$ cat config.mk
export PLATFORM = ihp-sg13g2
export DESIGN_NAME = if_id_reg
export DESIGN_NICKNAME = d
export VERILOG_FILES = /design/src/rtl/if_id_reg.sv
export SDC_FILE = /design/constraint.sdc
export NUM_CORES = 1
export LEC_CHECK = 0
export BUFFER_PORTS_ARGS = -buffer_cell sg13g2_buf_4
export CAP_MARGIN = 25
export CELL_PAD_IN_SITES_DETAIL_PLACEMENT = 0
export CELL_PAD_IN_SITES_GLOBAL_PLACEMENT = 1
export CORE_UTILIZATION = 38
export CTS_CLUSTER_SIZE = 8
export DETAILED_ROUTE_END_ITERATION = 7
export GPL_ROUTABILITY_DRIVEN = 0
export GPL_TIMING_DRIVEN = 0
export HOLD_SLACK_MARGIN = 0.1
export PLACE_DENSITY = 0.85
export SETUP_SLACK_MARGIN = 0.1
export SLEW_MARGIN = 10
export SYNTH_ARGS = -nofsm -noshare
export SYNTH_HDL_FRONTEND = slang
export SYNTH_SLANG_ARGS = --single-unit
$ cat constraint.sdc
create_clock -name clk -period 0.91 [get_ports clk]
set_input_delay 0.0455 -clock clk [delete_from_list [all_inputs] [get_ports clk]]
set_output_delay 0.0455 -clock clk [all_outputs]
set_load 0.03 [all_outputs]
$ cat src/rtl/if_id_reg.sv
// IF/ID pipeline register: one-cycle fetch-to-decode slot with a hold buffer that keeps
// the fetched word stable while decode is stalled and SRAM read data moves on.
module if_id_reg #(
    parameter logic [31:0] NOP_INST = 32'h0000_0013
) (
    input  logic        clk,
    input  logic        rst_n,
    input  logic [5:0]  stall,
    input  logic        flush,
    input  logic        if_pc_valid,
    input  logic [63:0] if_pc,
    input  logic [63:0] inst_sram_rdata,
    output logic        id_valid,
    output logic [63:0] id_pc,
    output logic [31:0] id_inst,
    output logic        id_misalign
);

    logic        id_valid_q, id_valid_d;
    logic [63:0] id_pc_q, id_pc_d;
    logic [31:0] hold_q, hold_d;
    logic        hold_vld_q, hold_vld_d;
    logic [31:0] sel_word;
    logic        stall_if, stall_id;
    logic        unused_stall;

    assign stall_if     = stall[1];
    assign stall_id     = stall[2];
    assign unused_stall = ^{stall[5:3], stall[0]};

    // SRAM returns a 64-bit beat; id_pc[2] picks the 32-bit instruction within it.
    assign sel_word = id_pc_q[2] ? inst_sram_rdata[63:32] : inst_sram_rdata[31:0];

    always_comb begin
        id_valid_d = id_valid_q;
        id_pc_d    = id_pc_q;
        hold_d     = hold_q;
        hold_vld_d = hold_vld_q;
        if (flush) begin
            id_valid_d = 1'b0;
            hold_d     = 32'h0;
            hold_vld_d = 1'b0;
        end else if (stall_if && !stall_id) begin
            id_valid_d = 1'b0;
            hold_d     = 32'h0;
            hold_vld_d = 1'b0;
        end else if (!stall_if) begin
            id_pc_d    = if_pc;
            id_valid_d = if_pc_valid;
            hold_d     = 32'h0;
            hold_vld_d = 1'b0;
        end else if (!hold_vld_q && id_valid_q) begin
            // First held cycle: freeze the word before SRAM data changes underneath us.
            hold_d     = sel_word;
            hold_vld_d = 1'b1;
        end
    end

    always_ff @(posedge clk or negedge rst_n) begin
        if (!rst_n) begin
            id_valid_q <= 1'b0;
            id_pc_q    <= 64'h0;
            hold_q     <= 32'h0;
            hold_vld_q <= 1'b0;
        end else begin
            id_valid_q <= id_valid_d;
            id_pc_q    <= id_pc_d;
            hold_q     <= hold_d;
            hold_vld_q <= hold_vld_d;
        end
    end

    always_comb begin
        id_inst = sel_word;
        if (!id_valid_q) begin
            id_inst = NOP_INST;
        end else if (hold_vld_q) begin
            id_inst = hold_q;
        end
    end

    assign id_valid    = id_valid_q;
    assign id_pc       = id_pc_q;
    assign id_misalign = id_valid_q && (id_pc_q[1:0] != 2'b00);

endmodule

---- Word-level counts from Yosys, hierarchy flattened ----
Index checks and enable logic that the tools add are counted.
operators by class
  equal/unequal tests ..................... 2
  muxes and demuxes ....................... 14
  bitwise operators ....................... 3
  reductions and logical operators ........ 7
operators by type and width
  kind                                                              count
  32-bit two-way mux                                                7
  1-bit two-way mux                                                 7
  4-bit by 1-bit != test with 1-bit output (second input constant)  1
  1-bit logical AND                                                 3
  3-bit by 1-bit != test with 1-bit output (second input constant)  1
  1-bit NOT                                                         3
  3-bit AND reduction                                               1
  1-bit zero test                                                   2
  2-bit nonzero test                                                1
storage, ports and cells
  register bits ........................... 98
  bits of input ports ..................... 138
  logic and storage cells ................. 30

---- Logic depth before layout (Yosys ltp) ----
Gate-level depths: netlist (run 1).
  depth in word-level cells ............... 6
  gate-level depth with buffers ........... 6
  mapped depth without buffers ............ 3

---- Worst setup path before layout (run 1) ----
No wires, ideal clock.
  path kind ............................... register -> output
  start ................................... register id_pc_q[2] (netlist: id_pc[2])
  end ..................................... output port id_inst[10]
  data arrival time ....................... 0.956 ns
  path slack .............................. -0.091 ns
  stages on the path, launching flop included .. 6
  buffers on the path ..................... 2
  cell sequence ........................... dfrbpq_1 buf_2 buf_2 mux2_1 nand2_1 a21oi_1
on the way
  longest elaborated chain between the ends .. 3
RTL lines
  item                    RTL line  source
  from (decl)             20        logic [63:0] id_pc_q, id_pc_d;
  from (signal assigned)  67        id_pc_q <= id_pc_d;
  32-bit two-way mux      32        assign sel_word = id_pc_q[2] ? inst_sram_rdata[63:32] : inst_sram_rdata[31:0];
  32-bit two-way mux      77        end else if (hold_vld_q) begin
  32-bit two-way mux      75        if (!id_valid_q) begin
  to (decl)               15        output logic [31:0] id_inst,
Every way passes these cells.

---- Worst setup path in the final report (run 1) ----
  start ................................... register id_pc_q[2] (netlist: id_pc[2])
  end ..................................... output port id_inst[4]
The elaborated chain is that of the path after synthesis.

==> results.tsv, run 1 <==
metric	value	unit
status	complete, but fails checks	
failing checks	fanout limit, setup timing	
grt ovf	0	
pins over their fanout limit	1	
worst path arrival time	1160	ps
Yosys top cell by area	dfrbpq_1	
Layout Nets	994	
Initial Utilization	38.88	%
syn_nets	569	
Via density	5.387	
# DRC	0	
Total GRT Usage	10.51	%
CP peak stage delay	190	ps
vias in the first global route	5111	
sequential share of the synthesized area	55.93	%
CP top delay family	buffers and inverters	
crit path time final	1204	ps
drt initial violations	265	
Worst Setup Start Kind	register	
Clock Skews	5.593	ps
IO Pins	236	
number of diodes	0	
Final Util	74.30	%
area of the die	34330	µm²
# setup viols final	64	
total wire length	27960	µm
worst path bufs/invs	4	
Crit Path Max Fanout	5	
final worst slack	-293.6	ps
total CTS buffers	17	
Final Instance Area	16400	µm²
Layout area overhead	91.10	%
syn avg cell area	19.92	µm²
Netlist cell types	18	
post-synth top area share	55.93	%
worst-margin pin slew	282.5	ps
core region area	22080	µm²
dpl cell area	12480	µm²
Cell Area, Synth	8584	µm²
antenna-violating nets left	0	
slowest CP cell	dfrbpq_2	
synthesized flop and latch total	98	
cts hold-fix bufs	66	
Routed WL per cell	32.21	µm
PD cells	823.0	nW/µm²
H-tree depth	4	
leakage	575.0	nW
Die Wd	185.3	µm
RSZ-0062 raised after global routing	yes	
clock net sink count	98	
most used cell along the critical path	buf_8	
worst-skew pair later-pin latency	290	ps
iteration count of the initial detailed-routing pass	5	
final worst-path cycle share	132.3	%
fmax	830.8	MHz
first-pass GRT wire length	40050	µm
# Taps	0	
clk slew on worst S/H paths	30	ps
synth warn	1	
crit path cell chain	buf_8 > buf_1 > buf_8 > mux2_1 > nand2_2 > nand2_2 > buf_8	
pin count of the biggest net entering global routing	17	
Slew Viols, Final	0	
MaxCap Viol Count	0	
total chip power	13.50	mW
Port Buffer Count	231	
CTS tree	done	
Max VDD drop	0.008990	V
Die Height	185.3	µm
Hold Vio Cnt, Final	0	
share of cells above drive strength 1	47.93	%
clk buf depth	2	
total number of vias	4676	
Synth area leaders	dfrbpq_1, mux2_1, nand2_1, a21o_1, a21oi_1	
Hold Path Class	input port to register	
CP Class	register to output port	
antenna violations before repair	0	
row count	39	
CP endpoint kind	output port	
slew margin rel.	88.73	%
Clock Root Buffer	buf_8	
dpl hpwl	19050	µm
Mapped Cells	431	
Crit path required time	860	ps
[power breakdown]
group / internal [mW] / total, mW / switching, mW
combinational: 1.72 / 2.98 / 1.26
clock: 2.67 / 4.04 / 1.37
sequential: 6.29 / 6.47 / 0.181
[state kept, by name, summed over array words and instances, names as in the netlist]
signal      flops
id_valid        1
hold_vld_q      1
id_pc          64
hold_q         32
[per-stage QoR]
| step | worst slack, ps | TNS [ps] | std cells | hold WS, ps |
|---|---|---|---|---|
| CTS | -280.6 | -8428 | 840 | 72.65 |
| global placement | -63.60 | -1372 | 662 | 222.1 |
| floorplan | 89.07 | 0 | 431 | 142.5 |
| finish | -293.6 | -11350 | 868 | 91.03 |
| detailed placement | -424.0 | -29130 | 706 | 223.1 |
| global route | -343.7 | -14650 | 868 | 81.69 |
[worst paths after layout]
kind / start / endpoint / slack (ps) / cells past startpoint
max: id_pc[2]$_DFFE_PN0P_ / id_inst[4] / -290 / 7
min: inst_sram_rdata[61] / hold_q[29]$_DFFE_PN0P_ / 90 / 3
max reg2reg: id_valid$_DFFE_PN0P_ / hold_q[9]$_DFFE_PN0P_ / -170 / 9
min reg2reg: id_pc[60]$_DFFE_PN0P_ / id_pc[60]$_DFFE_PN0P_ / 320 / 1
max in group asynchronous: rst_n / id_pc[34]$_DFFE_PN0P_ / 160 / 5
min in group asynchronous: rst_n / hold_vld_q$_DFFE_PN0P_ / 160 / 2
[cell usage after synthesis]
master,count
nor2_1,1
nor3_1,29
a21o_1,29
nand3b_1,1
mux2_1,96
a21oi_1,33
or2_1,1
buf_2,14
dfrbpq_1,98
inv_1,35
nor3_2,1
buf_1,15
or3_1,3
o21ai_1,4
nand2_1,66
nor2b_1,1
buf_4,2
buf_8,2
[cells by family after synthesis]
kind of cell / Yosys count / synth area share (%)
buf+inv: 68 / 5.855
mux: 96 / 20.29
simple gates: 103 / 9.723
compound gates: 66 / 8.201
flops: 98 / 55.93
[cell type report]
class,instances,area (µm²)
Multi-Input combinational cell,265,3787
Fill cell,830,5674
Buffer,33,596.9
Timing Repair Buffer,406,6187
Inverter,35,201.4
Clock inverter,14,76.20
Sequential cell,98,4806
Clock buffer,17,749.3
[cells in the final DEF (no fill, tap or decap), drive strengths merged]
| cell type | n |
|---|---|
| or3 | 3 |
| mux2 | 96 |
| dfrbpq | 98 |
| o21ai | 4 |
| buf | 390 |
| nor2b | 1 |
| a21oi | 33 |
| nand2 | 66 |
| or2 | 1 |
| a21o | 29 |
| nand3b | 1 |
| nor2 | 1 |
| inv | 49 |
| dlygate4sd2 | 1 |
| nor3 | 30 |
| dlygate4sd3 | 65 |
[worst min-delay path, stage by stage]
cell and delay, ps:
buf_4 60, mux2_1 140, a21o_1 110
[metal layers]
layer   track usage, %  wire length [µm]  up-vias
Metal4          0.3143               743        0
Metal2           26.91             15480     2188
Metal1               -                 -     2397
Metal5               0                 0        -
Metal3           15.98             11730       91
[repair_timing]
item	CTS	global route
endpoints found under the setup margin	111	85
endpoints found under the hold margin	71	3
resized for setup	150	62
setup buffers	37	28
pin swaps	61	10
No activity file was read; power rests on OpenSTA's default activity.
==> run 2, diff against run 1 <==
- PLACE_DENSITY: 0.85 -> 0.89
- SLEW_MARGIN: 10 -> 5
==> results.tsv, run 2 (same netlist as run 1, synthesis figures left out) <==
metric	value	unit	change
status	complete, but fails checks		unchanged
failing checks	fanout limit, setup timing		unchanged
pins over their fanout limit	1		unchanged
Metal3 Use GR	16.21	%	was 15.98%
# setup viols final	45		was 64
commonest non-fill, non-tap cell in the layout	buf_4		unchanged
PD cells	839.3	nW/µm²	was 823.0 nW/µm²
CTS tree	done		unchanged
Hold Path Class	input port to register		unchanged
total CTS buffers	17		unchanged
worst hold start	inst_sram_rdata[1]		was inst_sram_rdata[61]
row count	39		unchanged
Port Buffer Count	231		unchanged
cts hold-fix bufs	67		was 66
worst reg2reg path depth	7		was 9
antenna violations before repair	0		unchanged
vias in the first global route	5135		was 5111
# Taps	0		unchanged
non-filler cells, final	850		was 868
Final Instance Area	15990	µm²	was 16400 µm²
clock net sink count	98		unchanged
Crit Path Max Fanout	8		was 5
Initial Utilization	38.88	%	unchanged
Final TNS setup	-8191	ps	was -11350 ps
layer with the highest usage	Metal2		unchanged
fmax	843.3	MHz	was 830.8 MHz
Layout area overhead	86.32	%	was 91.10%
most frequent cells in the layout	buf_4, dfrbpq_1, mux2_1		was buf_4, mux2_1, dfrbpq_1
total wire length	27490	µm	was 27960 µm
dpl hpwl	19150	µm	was 19050 µm
clk slew on worst S/H paths	30	ps	about the same
Hold Path Sink	hold_q[1]$_DFFE_PN0P_		was hold_q[29]$_DFFE_PN0P_
first-pass GRT wire length	40100	µm	was 40050 µm
Via density	5.454		was 5.387
IO Pins	236		unchanged
MaxCap Viol Count	0		unchanged
H-tree depth	4		unchanged
Placed Cells	707		was 706
Max VDD drop	0.01194	V	was 0.008990 V
total number of vias	4636		was 4676
Clock Root Buffer	buf_8		unchanged
crit path time final	1186	ps	was 1204 ps
RSZ-0062 raised after global routing	yes		unchanged
# DRC	0		unchanged
Metal2 Use GR	27.10	%	was 26.91%
leakage	588.8	nW	was 575.0 nW
worst-margin pin slew	262.2	ps	was 282.5 ps
Layout Nets	976		was 994
max reg flops	64		unchanged
number of diodes	0		unchanged
Clock Skews	4.964	ps	was 5.593 ps
Crit path required time	860	ps	about the same
Routed WL per cell	32.34	µm	was 32.21 µm
Final Util	72.44	%	was 74.30%
slew margin rel.	89.54	%	was 88.73%
Total GRT Usage	10.60	%	was 10.51%
worst path arrival time	1140	ps	was 1160 ps
hold depth	4		was 3
reg-to-reg endpoint	hold_q[19]$_DFFE_PN0P_		was hold_q[9]$_DFFE_PN0P_
Reg2Reg Setup Slack	-100	ps	was -170 ps
antenna-violating nets left	0		unchanged
worst-skew pair later-pin latency	290	ps	about the same
r2r startpoint	id_pc[2]$_DFFE_PN0P_		was id_valid$_DFFE_PN0P_
dpl cell area	12480	µm²	about the same
pin count of the biggest net entering global routing	17		unchanged
area of the die	34330	µm²	unchanged
GR Util Metal4	0.2619	%	was 0.3143%
drt initial violations	263		was 265
CP endpoint kind	output port		unchanged
CP Class	register to output port		unchanged
Die Height	185.3	µm	unchanged
grt ovf	0		unchanged
Hold Vio Cnt, Final	0		unchanged
Die Wd	185.3	µm	unchanged
share of cells above drive strength 1	46.24	%	was 47.93%
final worst slack	-275.9	ps	was -293.6 ps
clk buf depth	2		unchanged
Slew Viols, Final	0		unchanged
iteration count of the initial detailed-routing pass	4		was 5
Worst Setup Start Kind	register		unchanged
core region area	22080	µm²	unchanged
final worst-path cycle share	130.3	%	was 132.3%
## run 2: changes by cell type in the layout (fill, tap and decap cells not counted), sizes merged
cell	delta
buf	-19
dlygate4sd3	+2
dlygate4sd2	-1
## run 2: through the flow
step,hold WS [ps],setup slack [ps],power (mW)
after global placement,240.0,-68.85,8.683
after CTS,49.71,-290.5,13.33
after detailed placement,240.9,-454.8,8.777
after global routing,56.72,-339.9,13.80
final,62.36,-275.9,13.42
after floorplan,142.5,89.07,7.586
## run 2: area by class of cell
cell class,instances,area [µm²]
buffer,33,571.5
clock buffer,17,749.3
inverter,35,201.4
timing repair buffer,388,5920
multi-input combinational,265,3669
fill,866,6084
sequential,98,4806
clock inverter,14,76.20
## run 2: worst max-delay path by stage
stage | start | end | slack, ps | cells past startpoint
after floorplan | id_valid$_DFFE_PN0P_ | hold_q[11]$_DFFE_PN0P_ | 90 | 5
after global placement | hold_vld_q$_DFFE_PN0P_ | id_inst[29] | -70 | 6
after detailed placement | flush | hold_q[28]$_DFFE_PN0P_ | -450 | 9
after CTS | id_pc[2]$_DFFE_PN0P_ | id_inst[30] | -290 | 7
after global routing | id_pc[2]$_DFFE_PN0P_ | id_inst[21] | -340 | 7
final | id_pc[2]$_DFFE_PN0P_ | id_inst[6] | -280 | 7
## run 2: worst max-delay path: stages (launching register included)
cell	delay (ps)
dfrbpq_2	190
buf_8	90
buf_8	90
buf_16	80
mux2_1	150
nand2_2	50
a21oi_2	90
buf_8	100
## run 2: what timing repair did
item,in CTS,in global routing
setup endpoints to repair,103,82
setup buffers,31,14
hold endpoints to repair,77,5
pin swaps,63,11
resized for setup,152,33
## run 2: layer usage
layer / vias up / routed length [µm]
Metal5: - / 0
Metal4: 0 / 852
Metal3: 95 / 11690
Metal2: 2176 / 14950
Metal1: 2365 / -
## run 2: where the power goes
part / internal, mW / switching, mW / total (mW)
clock network: 2.68 / 1.37 / 4.04
logic: 1.67 / 1.23 / 2.90
registers: 6.29 / 0.186 / 6.48
==> run 3, diff against run 2 <==
- CORE_UTILIZATION: 38 -> 39
- CTS_BUF_LIST: default -> sg13g2_buf_8
- PLACE_DENSITY: 0.89 -> 0.91
==> results.tsv, run 3 (same netlist as run 1, synthesis figures left out) <==
metric	value	unit	change
status	complete, but fails checks		unchanged
failing checks	fanout limit, setup timing		unchanged
Int Pwr	9.354	mW	was 10.63 mW
Slew Viols, Final	0		unchanged
vias in the first global route	5106		was 5135
worst path bufs/invs	4		unchanged
Routed WL per cell	32.50	µm	was 32.34 µm
row count	38		was 39
grt ovf	0		unchanged
Worst Setup Start Kind	register		unchanged
Die Wd	183.4	µm	was 185.3 µm
area of the die	33620	µm²	was 34330 µm²
slew margin rel.	89.28	%	was 89.54%
Comb pwr share	24.3	%	was 21.6%
P_sw	2.612	mW	was 2.788 mW
Stages on worst setup path	7		unchanged
iteration count of the initial detailed-routing pass	4		unchanged
worst-margin pin slew	268.7	ps	was 262.2 ps
total chip power	11.97	mW	was 13.42 mW
drt initial violations	216		was 263
Final Instance Area	15940	µm²	was 15990 µm²
Metal4 routed WL	388	µm	was 852 µm
Via density	5.386		was 5.454
fmax	889.5	MHz	was 843.3 MHz
max reg flops	64		unchanged
crit path time final	1124	ps	was 1186 ps
worst slack at placement	-449.5	ps	was -454.8 ps
most used cell along the critical path	buf_8		unchanged
Net Sw Frac	21.83	%	was 20.77%
Setup crit start	id_pc[2]$_DFFE_PN0P_		unchanged
clock net sink count	98		unchanged
worst-skew pair later-pin latency	230	ps	was 290 ps
dpl cell area	12480	µm²	unchanged
Reg2Reg Setup Slack	-140	ps	was -100 ps
Clock power frac	21.6	%	was 30.1%
worst path arrival time	1080	ps	was 1140 ps
worst reg2reg path depth	9		was 7
CTS tree	done		unchanged
CP Class	register to output port		unchanged
Layout Nets	986		was 976
sequential power share	54.1	%	was 48.3%
antenna violations before repair	0		unchanged
Clock Root Buffer	buf_8		unchanged
MaxCap Viol Count	0		unchanged
number of diodes	0		unchanged
CP peak stage delay	190	ps	about the same
first-pass GRT wire length	40960	µm	was 40100 µm
Final Util	75.06	%	was 72.44%
Hold Vio Cnt, Final	0		unchanged
RSZ-0062 raised after global routing	yes		unchanged
crit path cell chain	buf_8 > buf_16 > buf_1 > mux2_2 > nand2_2 > a21oi_2 > buf_8		was buf_8 > buf_8 > buf_16 > mux2_1 > nand2_2 > a21oi_2 > buf_8
Total GRT Usage	10.90	%	was 10.60%
clk slew on worst S/H paths	30	ps	about the same
Crit Path Max Fanout	5		was 8
IO Pins	236		unchanged
CP top delay family	buffers and inverters		unchanged
Max VDD drop	0.01154	V	was 0.01194 V
total number of vias	4632		was 4636
pin count of the biggest net entering global routing	17		unchanged
CP endpoint kind	output port		unchanged
antenna-violating nets left	0		unchanged
total CTS buffers	17		unchanged
Layout area overhead	85.69	%	was 86.32%
pins over their fanout limit	1		unchanged
Crit path required time	860	ps	about the same
Initial Utilization	40.42	%	was 38.88%
Hold Path Class	input port to register		unchanged
reg-to-reg endpoint	hold_q[22]$_DFFE_PN0P_		was hold_q[19]$_DFFE_PN0P_
Port Buffer Count	231		unchanged
H-tree depth	4		unchanged
share of cells above drive strength 1	47.44	%	was 46.24%
# DRC	0		unchanged
# setup viols final	62		was 45
final worst-path cycle share	123.5	%	was 130.3%
dpl hpwl	19250	µm	was 19150 µm
total wire length	27950	µm	was 27490 µm
commonest non-fill, non-tap cell in the layout	buf_4		unchanged
core region area	21240	µm²	was 22080 µm²
most frequent cells in the layout	buf_4, mux2_1, dfrbpq_1		was buf_4, dfrbpq_1, mux2_1
PD cells	750.7	nW/µm²	was 839.3 nW/µm²
Hold Worst Slack	149.5	ps	was 62.36 ps
slowest CP cell	dfrbpq_2		unchanged
worst setup path endpoint	id_inst[14]		was id_inst[6]
# Taps	0		unchanged
final worst slack	-214.2	ps	was -275.9 ps
clk buf depth	2		unchanged
leakage	539.3	nW	was 588.8 nW
r2r startpoint	hold_vld_q$_DFFE_PN0P_		was id_pc[2]$_DFFE_PN0P_
Die Height	183.4	µm	was 185.3 µm
Clock Skews	4.245	ps	was 4.964 ps
Metal3 WL post-DR	12110	µm	was 11690 µm
wire length on Metal2	15450	µm	was 14950 µm
run 3: worst register-to-register path, stage by stage, from the launching register on:
cell,delay (ps)
dfrbpq_2,190
buf_8,90
buf_8,70
buf_8,70
nor3_2,110
buf_8,110
buf_16,70
buf_16,70
buf_16,70
a21o_1,100
run 3: worst min-delay path by stage:
stage                             start  slack [ps]                      to  depth (start not counted)
floorplan                         rst_n         140   hold_q[0]$_DFFE_PN0P_                          0
global route        inst_sram_rdata[29]         150  hold_q[29]$_DFFE_PN0P_                          3
detailed placement            if_pc[42]         240   id_pc[42]$_DFFE_PN0P_                          2
global placement            if_pc_valid         230    id_valid$_DFFE_PN0P_                          3
finish               inst_sram_rdata[7]         150   hold_q[7]$_DFFE_PN0P_                          3
CTS                 inst_sram_rdata[39]         140   hold_q[7]$_DFFE_PN0P_                          3
run 3: repair_timing:
item,4_1_cts,5_1_grt
pin swaps,59,18
setup buffers,39,18
hold buffers,65,0
setup endpoints to repair,111,114
gates resized for setup,178,34
endpoints found under the hold margin,65,0
run 3: per-layer routing:
metal | vias up | GRT usage, % | share of wire [%]
Metal4 | 0 | 0.1870 | 1.4
Metal5 | - | 0 | 0
Metal3 | 45 | 16.89 | 43
Metal2 | 2198 | 27.73 | 55
Metal1 | 2389 | - | -
run 3: metrics by stage:
stage / TNS (ps) / cells
2_1_floorplan: 0 / 431
3_3_place_gp: -889.4 / 662
3_5_place_dp: -26940 / 707
6_report: -7818 / 860
4_1_cts: -5867 / 842
5_1_grt: -11160 / 860
run 3: power by group through the flow:
| stage | clock (mW) | combinational [mW] | sequential, mW |
|---|---|---|---|
| after floorplan | 0 | 0.746 | 6.84 |
| after global placement | 0 | 2.19 | 6.49 |
| after detailed placement | 0 | 2.28 | 6.50 |
| after CTS | 2.58 | 2.78 | 6.46 |
| after global routing | 2.77 | 3.05 | 6.50 |
| final | 2.58 | 2.91 | 6.48 |
run 3: area by class of cell:
class,count,area [µm²]
repair buffers,398,6113
fillers,787,5296
flip-flops and latches,98,4806
multi-input cells,265,3749
plain buffers,33,593.3
clock buffers,17,401.0
inverters,35,201.4
clock inverters,14,76.20
